[src/rtl/sar_pkg.sv]
// ============================================================================
// Module      : sar_pkg
// Description : Shared types and default sizing for the SAR controller.
// Revision    : 1.0 - initial release
// ============================================================================
`default_nettype none

package sar_pkg;

    localparam int SAR_NBITS_DEF    = 8;
    localparam int SAR_SAMP_CYC_DEF = 2;

    typedef enum logic [2:0] {
        ST_IDLE   = 3'd0,
        ST_SAMPLE = 3'd1,
        ST_COMP   = 3'd2,
        ST_SETTLE = 3'd3,
        ST_DONE   = 3'd4
    } sar_state_t;

endpackage : sar_pkg

`default_nettype wire

[src/rtl/sar_if.sv]
// ============================================================================
// Module      : sar_if
// Description : Control, comparator and result signals of the SAR controller.
// Revision    : 1.0 - initial release
// ============================================================================
`default_nettype none

interface sar_if
    import sar_pkg::*;
#(
    parameter int NBITS = SAR_NBITS_DEF
);
    logic             start;
    logic             comp_p;
    logic             comp_n;
    logic             samp;
    logic             comp_clk;
    logic [NBITS-1:0] dac_p;
    logic [NBITS-1:0] dac_n;
    logic [NBITS-1:0] data;
    logic             valid;
    logic             busy;
    logic             err;

    modport slave (
        input  start, comp_p, comp_n,
        output samp, comp_clk, dac_p, dac_n, data, valid, busy, err
    );

    modport master (
        output start, comp_p, comp_n,
        input  samp, comp_clk, dac_p, dac_n, data, valid, busy, err
    );

endinterface : sar_if

`default_nettype wire

[src/rtl/sar_ctrl.sv]
// ============================================================================
// Module      : sar_ctrl
// Description : Successive-approximation ADC sequencer with registered outputs.
// Revision    : 1.0 - initial release
// ============================================================================
`default_nettype none

module sar_ctrl
    import sar_pkg::*;
#(
    parameter int NBITS    = SAR_NBITS_DEF,
    parameter int SAMP_CYC = SAR_SAMP_CYC_DEF
) (
    input  wire logic clk,
    input  wire logic rst_n,
    sar_if.slave      bus
);

    localparam int               IDX_W     = (NBITS > 1) ? $clog2(NBITS) : 1;
    localparam logic [IDX_W-1:0] IDX_MSB   = IDX_W'(NBITS - 1);
    localparam logic [IDX_W-1:0] IDX_ONE   = IDX_W'(1);
    localparam logic [3:0]       SAMP_LAST = 4'(SAMP_CYC - 1);
    localparam logic [NBITS-1:0] CODE_MSB  = {1'b1, {(NBITS-1){1'b0}}};

    sar_state_t       state_q;
    logic [3:0]       cnt_q;
    logic [IDX_W-1:0] idx_q;
    logic [NBITS-1:0] code_q;
    logic [NBITS-1:0] data_q;
    logic             samp_q;
    logic             comp_clk_q;
    logic             valid_q;
    logic             busy_q;
    logic             err_q;

    logic             w_keep;
    logic             w_undecided;
    logic             w_accept;
    logic [IDX_W-1:0] w_idx_dn;

    // A tie on the comparator is treated as "below" so the bit is cleared.
    assign w_keep      = bus.comp_p & ~bus.comp_n;
    assign w_undecided = (bus.comp_p == bus.comp_n);
    assign w_accept    = bus.start && ((state_q == ST_IDLE) || (state_q == ST_DONE));
    assign w_idx_dn    = idx_q - IDX_ONE;

    always_ff @(posedge clk or negedge rst_n) begin
        if (!rst_n) begin
            state_q    <= ST_IDLE;
            cnt_q      <= '0;
            idx_q      <= IDX_MSB;
            code_q     <= '0;
            data_q     <= '0;
            samp_q     <= 1'b0;
            comp_clk_q <= 1'b0;
            valid_q    <= 1'b0;
            busy_q     <= 1'b0;
            err_q      <= 1'b0;
        end else begin
            valid_q <= 1'b0;

            case (state_q)
                ST_IDLE: begin
                    state_q <= ST_IDLE;
                end

                ST_SAMPLE: begin
                    if (cnt_q == SAMP_LAST) begin
                        state_q    <= ST_COMP;
                        cnt_q      <= '0;
                        code_q     <= CODE_MSB;
                        samp_q     <= 1'b0;
                        comp_clk_q <= 1'b1;
                    end else begin
                        cnt_q <= cnt_q + 4'd1;
                    end
                end

                ST_COMP: begin
                    code_q[idx_q] <= w_keep;
                    if (idx_q != '0) begin
                        code_q[w_idx_dn] <= 1'b1;
                    end
                    if (w_undecided) begin
                        err_q <= 1'b1;
                    end
                    comp_clk_q <= 1'b0;
                    state_q    <= ST_SETTLE;
                end

                ST_SETTLE: begin
                    if (idx_q == '0) begin
                        state_q <= ST_DONE;
                        data_q  <= code_q;
                        valid_q <= 1'b1;
                        busy_q  <= 1'b0;
                    end else begin
                        idx_q      <= w_idx_dn;
                        comp_clk_q <= 1'b1;
                        state_q    <= ST_COMP;
                    end
                end

                ST_DONE: begin
                    state_q <= ST_IDLE;
                end

                default: begin
                    state_q    <= ST_IDLE;
                    samp_q     <= 1'b0;
                    comp_clk_q <= 1'b0;
                    busy_q     <= 1'b0;
                end
            endcase

            // Accepting a request overrides the IDLE/DONE defaults above.
            if (w_accept) begin
                state_q    <= ST_SAMPLE;
                cnt_q      <= '0;
                idx_q      <= IDX_MSB;
                code_q     <= '0;
                err_q      <= 1'b0;
                samp_q     <= 1'b1;
                comp_clk_q <= 1'b0;
                busy_q     <= 1'b1;
            end
        end
    end

    assign bus.samp     = samp_q;
    assign bus.comp_clk = comp_clk_q;
    assign bus.dac_p    = code_q;
    assign bus.dac_n    = ~code_q;
    assign bus.data     = data_q;
    assign bus.valid    = valid_q;
    assign bus.busy     = busy_q;
    assign bus.err      = err_q;

endmodule : sar_ctrl

`default_nettype wire

[src/flat_wrapper.sv]
// flat-port wrapper written by rule: the top's interface ports become plain ports
module sar_ctrl_flat import sar_pkg::*;
#(
    parameter int NBITS    = SAR_NBITS_DEF,
    parameter int SAMP_CYC = SAR_SAMP_CYC_DEF
)
  (clk, rst_n, bus_start, bus_comp_p, bus_comp_n, bus_samp, bus_comp_clk, bus_dac_p, bus_dac_n, bus_data, bus_valid, bus_busy, bus_err);
  sar_if #(.NBITS(NBITS)) bus_i ();
  input  wire logic clk;
  input  wire logic rst_n;
  input wire logic [$bits(bus_i.start)-1:0] bus_start;
  input wire logic [$bits(bus_i.comp_p)-1:0] bus_comp_p;
  input wire logic [$bits(bus_i.comp_n)-1:0] bus_comp_n;
  output wire logic [$bits(bus_i.samp)-1:0] bus_samp;
  output wire logic [$bits(bus_i.comp_clk)-1:0] bus_comp_clk;
  output wire logic [$bits(bus_i.dac_p)-1:0] bus_dac_p;
  output wire logic [$bits(bus_i.dac_n)-1:0] bus_dac_n;
  output wire logic [$bits(bus_i.data)-1:0] bus_data;
  output wire logic [$bits(bus_i.valid)-1:0] bus_valid;
  output wire logic [$bits(bus_i.busy)-1:0] bus_busy;
  output wire logic [$bits(bus_i.err)-1:0] bus_err;
  assign bus_i.start = bus_start;
  assign bus_i.comp_p = bus_comp_p;
  assign bus_i.comp_n = bus_comp_n;
  assign bus_samp = bus_i.samp;
  assign bus_comp_clk = bus_i.comp_clk;
  assign bus_dac_p = bus_i.dac_p;
  assign bus_dac_n = bus_i.dac_n;
  assign bus_data = bus_i.data;
  assign bus_valid = bus_i.valid;
  assign bus_busy = bus_i.busy;
  assign bus_err = bus_i.err;
  sar_ctrl #(.NBITS(NBITS), .SAMP_CYC(SAMP_CYC)) u_core (.clk(clk), .rst_n(rst_n), .bus(bus_i));
endmodule
[config.mk]
export PLATFORM = ihp-sg13g2
export DESIGN_NAME = sar_ctrl_flat
export DESIGN_NICKNAME = d
export VERILOG_FILES = /design/src/rtl/sar_pkg.sv /design/src/rtl/sar_if.sv /design/src/rtl/sar_ctrl.sv /design/src/flat_wrapper.sv
export SDC_FILE = /design/constraint.sdc
export NUM_CORES = 1
export LEC_CHECK = 0
export BUFFER_PORTS_ARGS = -buffer_cell sg13g2_buf_4
export CAP_MARGIN = 40
export CORE_MARGIN = 18
export CORE_UTILIZATION = 55
export CTS_CLUSTER_SIZE = 4
export DETAILED_ROUTE_END_ITERATION = 6
export PLACE_DENSITY = 0.78
export SLEW_MARGIN = 15
export SYNTH_ARGS = -nofsm -noshare
export SYNTH_HDL_FRONTEND = slang
export SYNTH_SLANG_ARGS = --single-unit
[constraint.sdc]
create_clock -name clk -period 1.33 [get_ports clk]
set_input_delay 0.399 -clock clk [delete_from_list [all_inputs] [get_ports clk]]
set_output_delay 0.399 -clock clk [all_outputs]
set_load 0.01 [all_outputs]
[ihp-sg13g2_excerpts/config.mk]
# Some lines of ihp-sg13g2/config.mk
# The design's config.mk overrides what is set with ?=.
export DONT_USE_CELLS += \
sg13g2_lgcp_1 \
sg13g2_sighold \
sg13g2_slgcp_1 \
sg13g2_dfrbp_2
export IO_PLACER_V ?= Metal2
export IO_PLACER_H ?= Metal3
export CORE_MARGIN ?= 17.5
export PLACE_DENSITY ?= 0.65
export MIN_ROUTING_LAYER    ?= Metal2
export MAX_ROUTING_LAYER    ?= Metal5
[ihp-sg13g2_excerpts/tech.lef]
# Some lines of ihp-sg13g2/lef/sg13g2_tech.lef
LAYER Metal2
  TYPE ROUTING ;
  DIRECTION VERTICAL ;
  PITCH 0.48 ;
  WIDTH 0.20 ;
END Metal2
LAYER Metal3
  TYPE ROUTING ;
  DIRECTION HORIZONTAL ;
  PITCH 0.42 ;
  WIDTH 0.20 ;
END Metal3
LAYER Metal4
  TYPE ROUTING ;
  DIRECTION VERTICAL ;
  PITCH 0.48 ;
  WIDTH 0.20 ;
END Metal4
LAYER Metal5
  TYPE ROUTING ;
  DIRECTION HORIZONTAL ;
  PITCH 0.42 ;
  WIDTH 0.20 ;
END Metal5
# Some lines of ihp-sg13g2/lef/sg13g2_stdcell.lef
SITE CoreSite
  CLASS CORE ;
  SIZE 0.48 BY 3.78 ;
END CoreSite
[ihp-sg13g2_excerpts/setRC.tcl]
# Some lines of ihp-sg13g2/setRC.tcl
# Resistance in kohm and capacitance in pF, per um of wire. Final timing uses extracted values instead.
set_layer_rc -layer Metal2 -resistance 2.53519E-03 -capacitance 1.69121E-04
set_layer_rc -layer Metal3 -resistance 1.54329E-03 -capacitance 1.82832E-04
set_layer_rc -layer Metal4 -resistance 6.31424E-04 -capacitance 1.66454E-04
set_layer_rc -layer Metal5 -resistance 6.84051E-04 -capacitance 8.57431E-05
set_wire_rc -signal -resistance 2.07259E-03 -capacitance 1.73072E-04
set_wire_rc -clock -resistance 2.48603E-03 -capacitance 1.44812E-04
[ihp-sg13g2_excerpts/cells.lib]
/* An excerpt, not the whole library; the values are those that the flow read. It holds, for a
   selection of cell families, the type with the most instances after synthesis of run 1. It also
   covers part of the worst setup path after layout of run 1. Delay tables are given for some arcs
   of that path, cut to the rows and columns near its slews and loads. Of an arc's conditions, only
   those that set its delay on the path are kept. The other tables are samples, cut to their first
   index points. Everything else is left out. */
/* ihp-sg13g2/lib/sg13g2_stdcell_typ_1p20V_25C.lib */
library (sg13g2_stdcell_typ_1p20V_25C) {
  delay_model : table_lookup;
  capacitive_load_unit (1,pf);
  leakage_power_unit : "1pW";
  time_unit : "1ns";
  voltage_unit : "1V";
  nom_temperature : 25;
  nom_voltage : 1.2;
  operating_conditions (sg13g2_stdcell_typ_1p20V_25C) {
    process : 1;
    temperature : 25;
    voltage : 1.2;
  }
  lu_table_template (TIMING_DELAY_7x7ds1) {
    variable_1 : input_net_transition;
    variable_2 : total_output_net_capacitance;
  }
  power_lut_template (passive_POWER_7x1ds1) {
    variable_1 : input_transition_time;
  }
  cell (sg13g2_buf_1) {
    area : 7.2576;
    pin (X) {
      direction : "output";
      function : "A";
      timing () {
        related_pin : "A";
        timing_sense : positive_unate;
        timing_type : combinational;
        cell_rise (TIMING_DELAY_7x7ds1) {
          index_1 ("0.0966, 0.174, 0.3294");
          index_2 ("0.001, 0.0234, 0.039");
          values ( \
            "0.0829743, 0.149228, 0.192875", \
            "0.103788, 0.170779, 0.214343", \
            "0.132908, 0.202704, 0.246186" \
          );
        }
      }
    }
    pin (A) {
      direction : "input";
      capacitance : 0.00226339;
      rise_capacitance : 0.00229273;
      fall_capacitance : 0.00223405;
    }
  }
  cell (sg13g2_dfrbpq_1) {
    area : 48.9888;
    cell_leakage_power : 510.516;
    pin (Q) {
      direction : "output";
      function : "IQ";
      timing () {
        related_pin : "CLK";
        timing_sense : non_unate;
        timing_type : rising_edge;
        cell_rise (TIMING_DELAY_7x7ds1) {
          index_1 ("0.0186, 0.0966");
          index_2 ("0.001, 0.0234, 0.039, 0.0648");
          values ( \
            "0.156312, 0.221556, 0.264872, 0.336742", \
            "0.193883, 0.259702, 0.303134, 0.374646" \
          );
        }
      }
    }
    pin (CLK) {
      direction : "input";
      capacitance : 0.00276968;
      rise_capacitance : 0.00296935;
      fall_capacitance : 0.00253673;
      internal_power () {
        rise_power (passive_POWER_7x1ds1) {
          index_1 ("0.0186, 0.0966, 0.174");
          values ( \
            "0.0110468, 0.0106605, 0.0106869" \
          );
        }
      }
    }
    pin (D) {
      direction : "input";
      capacitance : 0.00141962;
      rise_capacitance : 0.00140953;
      fall_capacitance : 0.00142972;
    }
    pin (RESET_B) {
      direction : "input";
      capacitance : 0.00508666;
      rise_capacitance : 0.00509659;
      fall_capacitance : 0.00507838;
    }
    ff (IQ,IQN) {
      clear : "RESET_B'";
      clocked_on : "CLK";
      next_state : "D";
    }
  }
  cell (sg13g2_inv_1) {
    area : 5.4432;
    cell_leakage_power : 63.0032;
    pin (Y) {
      direction : "output";
      function : "!(A)";
      timing () {
        related_pin : "A";
        timing_sense : negative_unate;
        timing_type : combinational;
        cell_fall (TIMING_DELAY_7x7ds1) {
          index_1 ("0.0186, 0.0966, 0.174, 0.3294");
          index_2 ("0.001, 0.0234");
          values ( \
            "0.0198838, 0.0721482", \
            "0.0396842, 0.11785", \
            "0.0504068, 0.151895", \
            "0.0639681, 0.20284" \
          );
        }
      }
    }
    pin (A) {
      direction : "input";
      capacitance : 0.00286745;
      rise_capacitance : 0.0029192;
      fall_capacitance : 0.00281571;
    }
  }
  cell (sg13g2_o21ai_1) {
    area : 9.072;
    cell_leakage_power : 126.64;
    pin (Y) {
      direction : "output";
      function : "!((A1+A2)*B1)";
      timing () {
        related_pin : "B1";
        timing_sense : negative_unate;
        timing_type : combinational;
        when : "(!A1 * A2)";
        cell_rise (TIMING_DELAY_7x7ds1) {
          index_1 ("0.0186, 0.0966");
          index_2 ("0.001, 0.0234, 0.039");
          values ( \
            "0.0262113, 0.103863, 0.156151", \
            "0.049992, 0.147256, 0.200681" \
          );
        }
      }
    }
    pin (A1) {
      direction : "input";
      capacitance : 0.00337155;
      rise_capacitance : 0.00346418;
      fall_capacitance : 0.00327892;
    }
    pin (A2) {
      direction : "input";
      capacitance : 0.0033406;
      rise_capacitance : 0.00352754;
      fall_capacitance : 0.00315366;
    }
    pin (B1) {
      direction : "input";
      capacitance : 0.00320963;
      rise_capacitance : 0.00329962;
      fall_capacitance : 0.00311964;
    }
  }
}
* After elaboration in Yosys (flattened, before gate mapping)
Index checks and enable logic that the tools add are counted. W data, S select, Z words.
Word-level totals: register bits after elaboration 31, bits in latches 0, RAM bits 0, memory bits (read-only) 0, memories 0
Operators by class: add/sub/neg operators 2, multipliers 0, divide/modulo/power cells 0, $lt $le $gt $ge 4, equal/unequal tests 13, shift-type cells 0, muxes and demuxes 34, bitwise gates (word level) 4, reductions and logical operators 22
Operators with widths (number):
- $mux W8 | 3
- $mux W3 | 6
- $pmux W8 S2 | 1
- $mux W1 | 14
- $mux W4 | 3
- $reduce_and A2 Y1 | 6
- $pmux W3 S3 | 1
- $bwmux W8 | 1
- $lt A3 B4 Y1 const B | 2
- $ne A2 B1 Y1 const B | 4
- $not A8 Y8 | 1
- $or A8 B8 Y8 | 1
- $reduce_bool A2 Y1 | 4
- $reduce_or A4 Y1 | 2
- $demux W1 S3 | 2
- $eq A3 B2 Y1 const B | 2
- $ge A3 B1 Y1 const B | 2
- $logic_not A3 Y1 | 2
- $ne A3 B1 Y1 const B | 2
- $reduce_bool A3 Y1 | 2
- $add A4 B1 Y4 const B | 1
- $eq A4 B1 Y1 const B | 1
- $pmux W1 S2 | 2
- $eq A3 B1 Y1 const B | 1
- 11 further kinds | 13

* Depth between registers and ports, before layout
Gate-level depths: netlist of run 1.
depth in word-level cells 9, gate-level depth with buffers 6, gate-level depth less buffers 4

* Least setup slack after synthesis of run 1
OpenSTA, ideal clock, no wires.
kind in2reg, from input bus_start, to register u_core.code_q[7], in the netlist u_core.bus.dac_p[7], setup time 0.138 ns, arrival time 0.854 ns, slack 0.337 ns, stages 5, path buffers 1, cells stage by stage nor2b_1 o21ai_1 buf_2 a21o_1 a221oi_1
On the way: word-level cells in the longest chain between the ends 3, elaborated cells on any way between the ends 5
Ends and longest elaborated chain:
- start, declared | RTL line flat_wrapper.sv:11 | input wire logic [$bits(bus_i.start)-1:0] bus_start;
- $logic_and A1 B1 Y1 (*) | RTL line sar_ctrl.sv:44 | assign w_accept = bus.start && ((state_q == ST_IDLE) || (state_q == ST_DONE));
- $ne A3 B1 Y1 (no line) or $reduce_bool A3 Y1 (tied branches)
- $reduce_and A2 Y1 (no line)
- end signal, assigned by index | RTL line sar_ctrl.sv:80 | code_q[idx_q] <= w_keep;
- end, declared | RTL line sar_ctrl.sv:28 | logic [NBITS-1:0] code_q;
Mark *: on every way between the ends. The rest lies on a longest branch, timed or not. A chain may end at the register's enable or synchronous reset.

* Final worst setup path of run 1
from register u_core.state_q[0], to register u_core.code_q[3], in the netlist u_core.bus.dac_p[3]
On the way: word-level cells in the longest chain between the ends 5, elaborated cells on any way between the ends 11
Ends and longest elaborated chain:
- start, declared | RTL line sar_ctrl.sv:25 | sar_state_t state_q;
- start signal, assigned | RTL line sar_ctrl.sv:49 | state_q <= ST_IDLE;
- start signal, assigned | RTL line sar_ctrl.sv:64 | state_q <= ST_IDLE;
- start signal, assigned | RTL line sar_ctrl.sv:69 | state_q <= ST_COMP;
- $eq A3 B3 Y1 or $logic_not A3 Y1 (tied branches) | RTL line sar_ctrl.sv:44
- $logic_or A1 B1 Y1 | RTL line sar_ctrl.sv:44
- $logic_and A1 B1 Y1 | RTL line sar_ctrl.sv:44
- $ne A3 B1 Y1 (no line) or $reduce_bool A3 Y1 (tied branches)
- $reduce_and A2 Y1 (no line)
Several ways; a longest one is shown, not always the timed one.

* Cells and area after synthesis of run 1, for the excerpt's cell types
Cells by type:
- dfrbpq_1 | number 31, total area 1518.7 sq um
- o21ai_1 | number 18, total area 163.3 sq um
- inv_1 | number 16, total area 87.1 sq um
- buf_1 | number 3, total area 21.8 sq um
- types not in the excerpt (22) | number 101, total area 1101.0 sq um
- total | number 169, total area 2891.9 sq um

* Slew, load and delay along the final worst setup path of run 1
Extracted parasitics: loads include the wires, and delays are computed at the effective capacitance, not at the whole load.
Start of the path: kind reg2reg, launch clock arrival 0.2152 ns
Arc by arc:
- dfrbpq_1 | arc CLK -> Q, transitions rise -> rise, input wire delay 0.0000 ns, input slew 0.0374 ns, fanout 6, load capacitance 0.0277 pF, cell delay 0.2425 ns
- buf_1 | arc A -> X, transitions rise -> rise, input wire delay 0.0004 ns, input slew 0.1181 ns, fanout 7, load capacitance 0.0310 pF, cell delay 0.1761 ns
- inv_1 | arc A -> Y, transitions rise -> fall, input wire delay 0.0006 ns, input slew 0.1323 ns, fanout 3, load capacitance 0.0132 pF, cell delay 0.0932 ns
- o21ai_1 | arc B1 -> Y, transitions fall -> rise, input wire delay 0.0000 ns, input slew 0.0691 ns, fanout 5, load capacitance 0.0206 pF, cell delay 0.1206 ns
- buf_1 | arc A -> X, transitions rise -> rise, input wire delay 0.0002 ns, input slew 0.2302 ns, fanout 5, load capacitance 0.0220 pF, cell delay 0.1779 ns
- a22oi_1 | arc A1 -> Y, transitions rise -> fall, input wire delay 0.0002 ns, input slew 0.0990 ns, fanout 1, load capacitance 0.0046 pF, cell delay 0.0938 ns
- o21ai_1 | arc A2 -> Y, transitions fall -> rise, input wire delay 0.0001 ns, input slew 0.0652 ns, fanout 1, load capacitance 0.0021 pF, cell delay 0.0839 ns
End of the path: arrival time 1.2046 ns, required time 1.4218 ns, slack 0.2172 ns

==> results of run 1 <==
-- worst reg2reg max path: cells and delay by family, from the launching register on --
family | cells | stage delay, ps
DFF | 1 | 240
AOI/OAI and AO/OA | 3 | 290
buffers and inverters | 3 | 450
-- kinds of logic (layout without fill, tap and decap cells) --
family,after synthesis,after routing,synth area share
simple gates,61,61,0.191
compound gates,40,40,0.139
flops,31,31,0.525
buf+inv,26,75,0.0791
mux,8,8,0.0502
xor+xnor,3,3,0.0151
-- synthesized netlist by cell type --
master,count
nor2b_2,2
a221oi_1,2
nand3b_1,1
buf_16,1
buf_1,3
nor2_1,8
nor2b_1,4
a22oi_1,8
inv_1,16
and2_1,4
nor3_1,4
mux2_1,8
o21ai_1,18
nand2b_1,4
or3_1,3
nand2_1,14
a21o_1,4
buf_4,1
dfrbpq_1,31
a21oi_1,8
buf_2,4
nand3_1,7
nor2_2,2
nand4_1,8
xnor2_1,3
buf_8,1
-- registers in the layout, indices dropped and copies added, names as in the netlist --
register,cells
u_core.bus.dac_p,8
u_core.bus.data,8
u_core.cnt_q,4
u_core.idx_q,3
u_core.state_q,3
u_core.bus.busy,1
u_core.bus.comp_clk,1
u_core.bus.err,1
u_core.bus.samp,1
u_core.bus.valid,1
-- power breakdown --
part | internal, mW | switching (mW)
clock network | 0.249 | 0.214
registers | 1.75 | 0.182
logic | 0.699 | 0.750
total | 2.70 | 1.15
-- stage by stage --
| stage | power (mW) | cell area, µm² | utilization | setup slack (ps) |
|---|---|---|---|---|
| CTS | 3.86 | 3480 | 0.711 | 229 |
| global route | 4.07 | 3480 | 0.711 | 111 |
| global placement | 3.33 | 3350 | 0.683 | 137 |
| detailed placement | 3.40 | 3350 | 0.683 | 109 |
| floorplan | 2.82 | 2890 | - | 337 |
| finish | 3.84 | 3480 | 0.711 | 217 |
-- final timing paths --
path	start	to	slack, ps	depth (start not counted)
min in group asynchronous	rst_n	u_core.idx_q[2]$_DFFE_PN1P_	390	1
min	u_core.bus.err$_DFFE_PN0P_	u_core.bus.err$_DFFE_PN0P_	290	2
max	u_core.state_q[0]$_DFFE_PN0P_	u_core.bus.dac_p[3]$_DFFE_PN0P_	220	6
max in group asynchronous	rst_n	u_core.bus.data[3]$_DFFE_PN0P_	620	2
max reg2reg	u_core.state_q[0]$_DFFE_PN0P_	u_core.bus.dac_p[3]$_DFFE_PN0P_	220	6
min reg2reg	u_core.bus.err$_DFFE_PN0P_	u_core.bus.err$_DFFE_PN0P_	290	2
-- area by class of cell --
cell class	instances	area [µm²]
sequential	31	1520
fill	240	1420
clock buffer	9	131
multi-input combinational	112	1140
timing repair buffer	49	595
clock inverter	1	5.44
inverter	16	87.1
-- metal layers --
| layer | vias to the layer above | share of wire | track usage |
|---|---|---|---|
| Metal5 | - | 0 | 0 |
| Metal1 | 709 | - | - |
| Metal4 | 0 | 0.016 | 0 |
| Metal3 | 28 | 0.47 | 0.114 |
| Metal2 | 618 | 0.51 | 0.157 |
==> summary.log, run 1 <==
qor: logic_synthesis.synth_cells 169
qor: global_route.grt_first_pass_wirelength 8.81 mm
qor: sta.drv_fanout 0
qor: sta.timing.final.crit_period 1110 ps
qor: final_layout.antennaDiodeCount 0
qor: floorplanning.tap-cell-count 0
qor: global_route.first_global_vias 1431
qor: route.detail_route.drc_violations 0
qor: sta.finalCritPeriodShare 0.837
qor: route.drt.antenna.violating_nets 0
qor: placement.gp_congestion 0.511
qor: sta.clock_skew 6.41 ps
qor: power_and_ir_drop.power_per_cell_area 1100 mW/mm²
qor: floorplanning.num_rows 18
qor: setup_path.max_stage_delay 240 ps
qor: sta.fmaxAchievable 899 MHz
qor: cts.clk-insertion-delay-late 220 ps
qor: logic_synthesis.synth.cell_area 0.00289 mm²
qor: route.wire_length_on_metal4 83 µm
qor: setup_path.timing.critical_path.from_type flop
qor: route.vias 1355
qor: logic_synthesis.yosys.area.top_type dfrbpq_1
qor: sta.setup_repair_after_global_routing_missed_its_margin no
qor: logic_synthesis.syn-num-nets 174
qor: logic_synthesis.synth_area_per_cell 17.1 µm²
qor: final_layout.area_growth_syn_to_layout 20.4%
qor: setup_path.cp_max_fo 7
qor: floorplanning.initial_core_util 0.590
qor: setup_path.crit_path_top_delay_cell dfrbpq_1
qor: final_layout.design.final.nets 224
qor: final_layout.layout.cells.most_common_list buf_4 (42), dfrbpq_1 (31), o21ai_1 (18), inv_1 (17), buf_1 (16)
qor: placement.port-buffer-count 33
qor: worst_hold_path.timing.hold.worst.class flop to flop
qor: cts.cts-root-to-sink-buffers 2
qor: power_and_ir_drop.worst_ir_drop_vdd 6540 µV
qor: setup_path.cp.arrival 1200 ps
qor: sta.timing.setup.tns 0 ps
qor: logic_synthesis.yosys-top-cells-area dfrbpq_1 (53%), o21ai_1 (5.6%), mux2_1 (5.0%)
qor: global_route.grt_overflow 0
qor: logic_synthesis.yosys.area.top_type_share 0.525
qor: route.routedLengthmetal2 2.71 mm
qor: cts.clock_tree_from_tritoncts done
qor: job.maximum_capacitance_violations 0
qor: global_route.grt_antenna_before_repair 0
qor: route.vias_per_cell 6.22
qor: route.routed-wl-metal3 2.52 mm
qor: route.detail_route.wirelength 5.31 mm
qor: cts.clock_sinks 31
qor: cts.h-tree-depth 3
qor: logic_synthesis.synth_warnings 1
qor: route.routedWlPerCell 24.4 µm
qor: global_route.grt_max_degree 9
qor: setup_path.crit_end_category flop
qor: logic_synthesis.synth_cell_types 26
qor: global_route.gr_util_all_layers 0.0664
qor: sta.timing_max_transition_violations_final 0
qor: placement.place_inst 208
qor: setup_path.critical_path.top_delay_family buffers and inverters
qor: cts.cts_root_cell buf_4
qor: floorplanning.die_width 109 µm
qor: sta.hold_violations 0
qor: logic_synthesis.seq_area_frac_synth 0.525
qor: cts.ctsHoldBuffers 0
qor: setup_path.worstPathCellList buf_1 -> inv_1 -> o21ai_1 -> buf_1 -> a22oi_1 -> o21ai_1
qor: sta.setup_viol_count_final 0
qor: final_layout.drive_above_1_share 0.211
qor: route.drtIter0Drc 83
qor: cts.clk_transition_reported_paths 40 ps
qor: sta.fin_worst_hold_slack 290 ps
qor: cts.numCtsBuffers 9
qor: run_status.run_status finished, final reports clean
qor: cts.post_cts.repair.setup_buffers 0
qor: sta.timing.slew.headroom 0.900
qor: power_and_ir_drop.power.static_leakage 110 nW
qor: final_layout.layout_commonest_cell buf_4
qor: floorplanning.io_pins 34
qor: setup_path.critical_path_buf_inv_count 3
qor: final_layout.layout.cells.non_filler 218
qor: floorplanning.design.die.area 0.0118 mm²
qor: placement.place.detailed.hpwl 4.22 mm
qor: floorplanning.fp.dieH 109 µm
qor: floorplanning.coreArea 0.00490 mm²
qor: sta.worst_slew_pin_slew 250 ps
qor: route.first_pass_iters 4
qor: setup_path.critPathKind flop to flop
qor: logic_synthesis.synth-seq-cells 31
qor: setup_path.required 1420 ps
qor: cts.post_cts_repair_resize_count 0
Power figures use the tool's default switching activity.
==> inputs of run 2 (changes only) <==
--- a/config.mk
+++ b/config.mk
@@ -5,13 +5,14 @@
 export SDC_FILE = /design/constraint.sdc
 export NUM_CORES = 1
 export LEC_CHECK = 0
+export ABC_AREA = 1
 export BUFFER_PORTS_ARGS = -buffer_cell sg13g2_buf_4
 export CAP_MARGIN = 40
 export CORE_MARGIN = 18
-export CORE_UTILIZATION = 55
+export CORE_UTILIZATION = 54
 export CTS_CLUSTER_SIZE = 4
 export DETAILED_ROUTE_END_ITERATION = 6
-export PLACE_DENSITY = 0.78
+export PLACE_DENSITY = 0.77
 export SLEW_MARGIN = 15
 export SYNTH_ARGS = -nofsm -noshare
 export SYNTH_HDL_FRONTEND = slang
==> constraint.sdc (replaced) <==
create_clock -name clk -period 1.14 [get_ports clk]
set_input_delay 0.342 -clock clk [delete_from_list [all_inputs] [get_ports clk]]
set_output_delay 0.342 -clock clk [all_outputs]
set_load 0.01 [all_outputs]
==> summary.log, run 2 <==
qor: logic_synthesis.post_synth_mux_area_share 0
qor: job.maximum_capacitance_violations 0
qor: floorplanning.coreArea 0.00480 mm²
qor: logic_synthesis.synth_warnings 1
qor: logic_synthesis.synth_compound_gate_area_share 0.106
qor: final_layout.area_growth_syn_to_layout 25.8%
qor: sta.finalCritPeriodShare 0.921
qor: sta.setup_repair_after_global_routing_missed_its_margin no
qor: route.first_pass_iters 4
qor: power_and_ir_drop.worst_ir_drop_vdd 12500 µV
qor: logic_synthesis.yosys-top-cells-area dfrbpq_1 (55%), nand2_1 (11%), nor2_1 (5.8%)
qor: setup_path.cp.arrival 1150 ps
qor: logic_synthesis.synth_comb_area_leader simple AND/OR/NAND/NOR gates
qor: placement.port-buffer-count 33
qor: route.vias 1394
qor: final_layout.design.final.nets 247
qor: final_layout.final_area 0.00345 mm²
qor: logic_synthesis.syn-num-nets 189
qor: setup_path.required 1240 ps
qor: placement.placement.cell_area 0.00329 mm²
qor: floorplanning.tap-cell-count 0
qor: floorplanning.num_rows 18
qor: global_route.grt_overflow 0
qor: logic_synthesis.seq_area_frac_synth 0.554
qor: logic_synthesis.post_synth_and_or_nand_nor_area_fraction 0.274
qor: cts.numCtsBuffers 9
qor: floorplanning.io_pins 34
qor: setup_path.timing.critical_path.from_type flop
qor: worst_hold_path.timing.hold.worst.class flop to flop
qor: setup_path.crit_path_top_delay_cell dfrbpq_1
qor: route.detail_route.drc_violations 0
qor: sta.hold_violations 0
qor: logic_synthesis.synth.most_common_cell nand2_1
qor: logic_synthesis.yosys.area.top_type_share 0.554
qor: setup_path.worstPathCellList inv_2 -> nor2_2 -> nand2_2 -> nor2_2 -> inv_1 -> nand2_2 -> nand2_1 -> nand2_1
qor: setup_path.crit_end_category flop
qor: global_route.grt_antenna_before_repair 0
qor: route.routedWlPerCell 22.1 µm
qor: logic_synthesis.synth_cells 184
qor: logic_synthesis.synth-xor-area-share 0
qor: logic_synthesis.synth_area_per_cell 14.9 µm²
qor: logic_synthesis.synth_cell_types 19
qor: global_route.grt_first_pass_wirelength 8.58 mm
qor: sta.timing.setup.tns 0 ps
qor: power_and_ir_drop.power.static_leakage 107 nW
qor: logic_synthesis.synth.cell_area 0.00274 mm²
qor: sta.drv_fanout 0
qor: final_layout.drive_above_1_share 0.228
qor: setup_path.cp_max_fo 8
qor: sta.timing.final.crit_period 1050 ps
qor: route.vias_per_cell 5.78
qor: logic_synthesis.post_synth_most_frequent_cells nand2_1 (40), dfrbpq_1 (31), inv_1 (25), nor2_1 (22), a21oi_1 (17)
qor: run_status.run_status finished, final reports clean
qor: final_layout.layout.core_utilization 0.719
qor: route.drt.antenna.violating_nets 0
qor: final_layout.layout_commonest_cell buf_4
qor: sta.timing.slew.headroom 0.913
qor: logic_synthesis.yosys_most_used_dff dfrbpq_1
qor: sta.fmaxAchievable 953 MHz
qor: cts.clk_transition_reported_paths 40 ps
qor: sta.setup_viol_count_final 0
qor: global_route.gr_util_all_layers 0.0712
qor: cts.h-tree-depth 3
qor: route.drtIter0Drc 58
qor: setup_path.max_stage_delay 230 ps
qor: sta.worst_slew_pin_slew 219 ps
qor: final_layout.layout.cells.most_common_list buf_4 (42), nand2_1 (39), dfrbpq_1 (31), inv_1 (26), nor2_1 (22)
qor: sta.clock_skew 5.90 ps
qor: cts.clk-insertion-delay-late 220 ps
qor: floorplanning.design.die.area 0.0115 mm²
qor: floorplanning.fp.dieH 107 µm
qor: cts.clock_sinks 31
qor: cts.clock_tree_from_tritoncts done
qor: setup_path.critPathKind flop to flop
qor: sta.timing_max_transition_violations_final 0
qor: final_layout.antennaDiodeCount 0
qor: floorplanning.die_width 107 µm
qor: route.detail_route.wirelength 5.32 mm
qor: power_and_ir_drop.power_per_cell_area 1310 mW/mm²
qor: global_route.first_global_vias 1385
qor: logic_synthesis.synth-seq-cells 31
qor: cts.cts-root-to-sink-buffers 2
qor: floorplanning.initial_core_util 0.571
qor: global_route.grt_max_degree 9
qor: logic_synthesis.yosys.area.top_type dfrbpq_1
qor: cts.cts_root_cell buf_4
qor: placement.place.detailed.hpwl 4.19 mm
qor: placement.gp_congestion 0.474
[run 2: layout make-up]
class / instances / area [µm²]
repair buffers: 49 / 599
fillers: 225 / 1350
flip-flops and latches: 31 / 1520
clock inverters: 1 / 5.44
multi-input cells: 124 / 1050
inverters: 27 / 151
clock buffers: 9 / 131
[run 2: cell families after synthesis]
family                 count (synthesis)
AOI/OAI and AO/OA                     31
and+or+nand+nor                       93
buffers and inverters                 29
DFF                                   31
[run 2: worst max-delay path, delay by kind of cell (launching register included)]
kind,cells,cell delay (ps)
buf+inv,2,180
flops,1,230
simple gates,6,520
[run 2: layer usage]
metal	up-vias	wire, µm	track usage
Metal1	731	-	-
Metal2	632	2980	0.188
Metal3	31	2200	0.107
Metal4	0	149	0
Metal5	-	0	0
[run 2: worst paths after layout]
kind / cells past startpoint / to / slack, ps / start
min in group asynchronous: 1 / u_core.bus.samp$_DFFE_PN0P_ / 330 / rst_n
setup reg to reg: 8 / u_core.bus.dac_p[0]$_DFFE_PN0P_ / 90 / u_core.state_q[0]$_DFFE_PN0P_
setup / recovery: 8 / u_core.bus.dac_p[0]$_DFFE_PN0P_ / 90 / u_core.state_q[0]$_DFFE_PN0P_
max in group asynchronous: 2 / u_core.cnt_q[3]$_DFFE_PN0P_ / 540 / rst_n
hold reg to reg: 2 / u_core.bus.comp_clk$_DFFE_PN0P_ / 280 / u_core.bus.comp_clk$_DFFE_PN0P_
hold / removal: 2 / u_core.bus.comp_clk$_DFFE_PN0P_ / 280 / u_core.bus.comp_clk$_DFFE_PN0P_
[run 2: power breakdown]
part / total, mW / internal [mW] / switching, mW
logic: 1.65 / 0.753 / 0.897
registers: 2.33 / 2.11 / 0.220
clock network: 0.535 / 0.290 / 0.245
total: 4.52 / 3.16 / 1.36
[run 2: what timing repair did]
item                       in CTS  in global routing
resized for setup               0                  3
setup endpoints to repair       0                 13
hold buffers                    0                  0
setup buffers                   0                  2
[run 2: stage by stage]
stage | cells | total power, mW | hold WS [ps] | setup slack, ps
4_1_cts | 239 | 4.53 | 287 | 67.6
5_1_grt | 241 | 4.80 | 312 | 6.34
3_3_place_gp | 229 | 3.91 | 274 | 92.6
3_5_place_dp | 229 | 3.98 | 277 | 65.3
2_1_floorplan | 184 | 3.16 | 278 | 226
6_report | 241 | 4.52 | 282 | 90.2
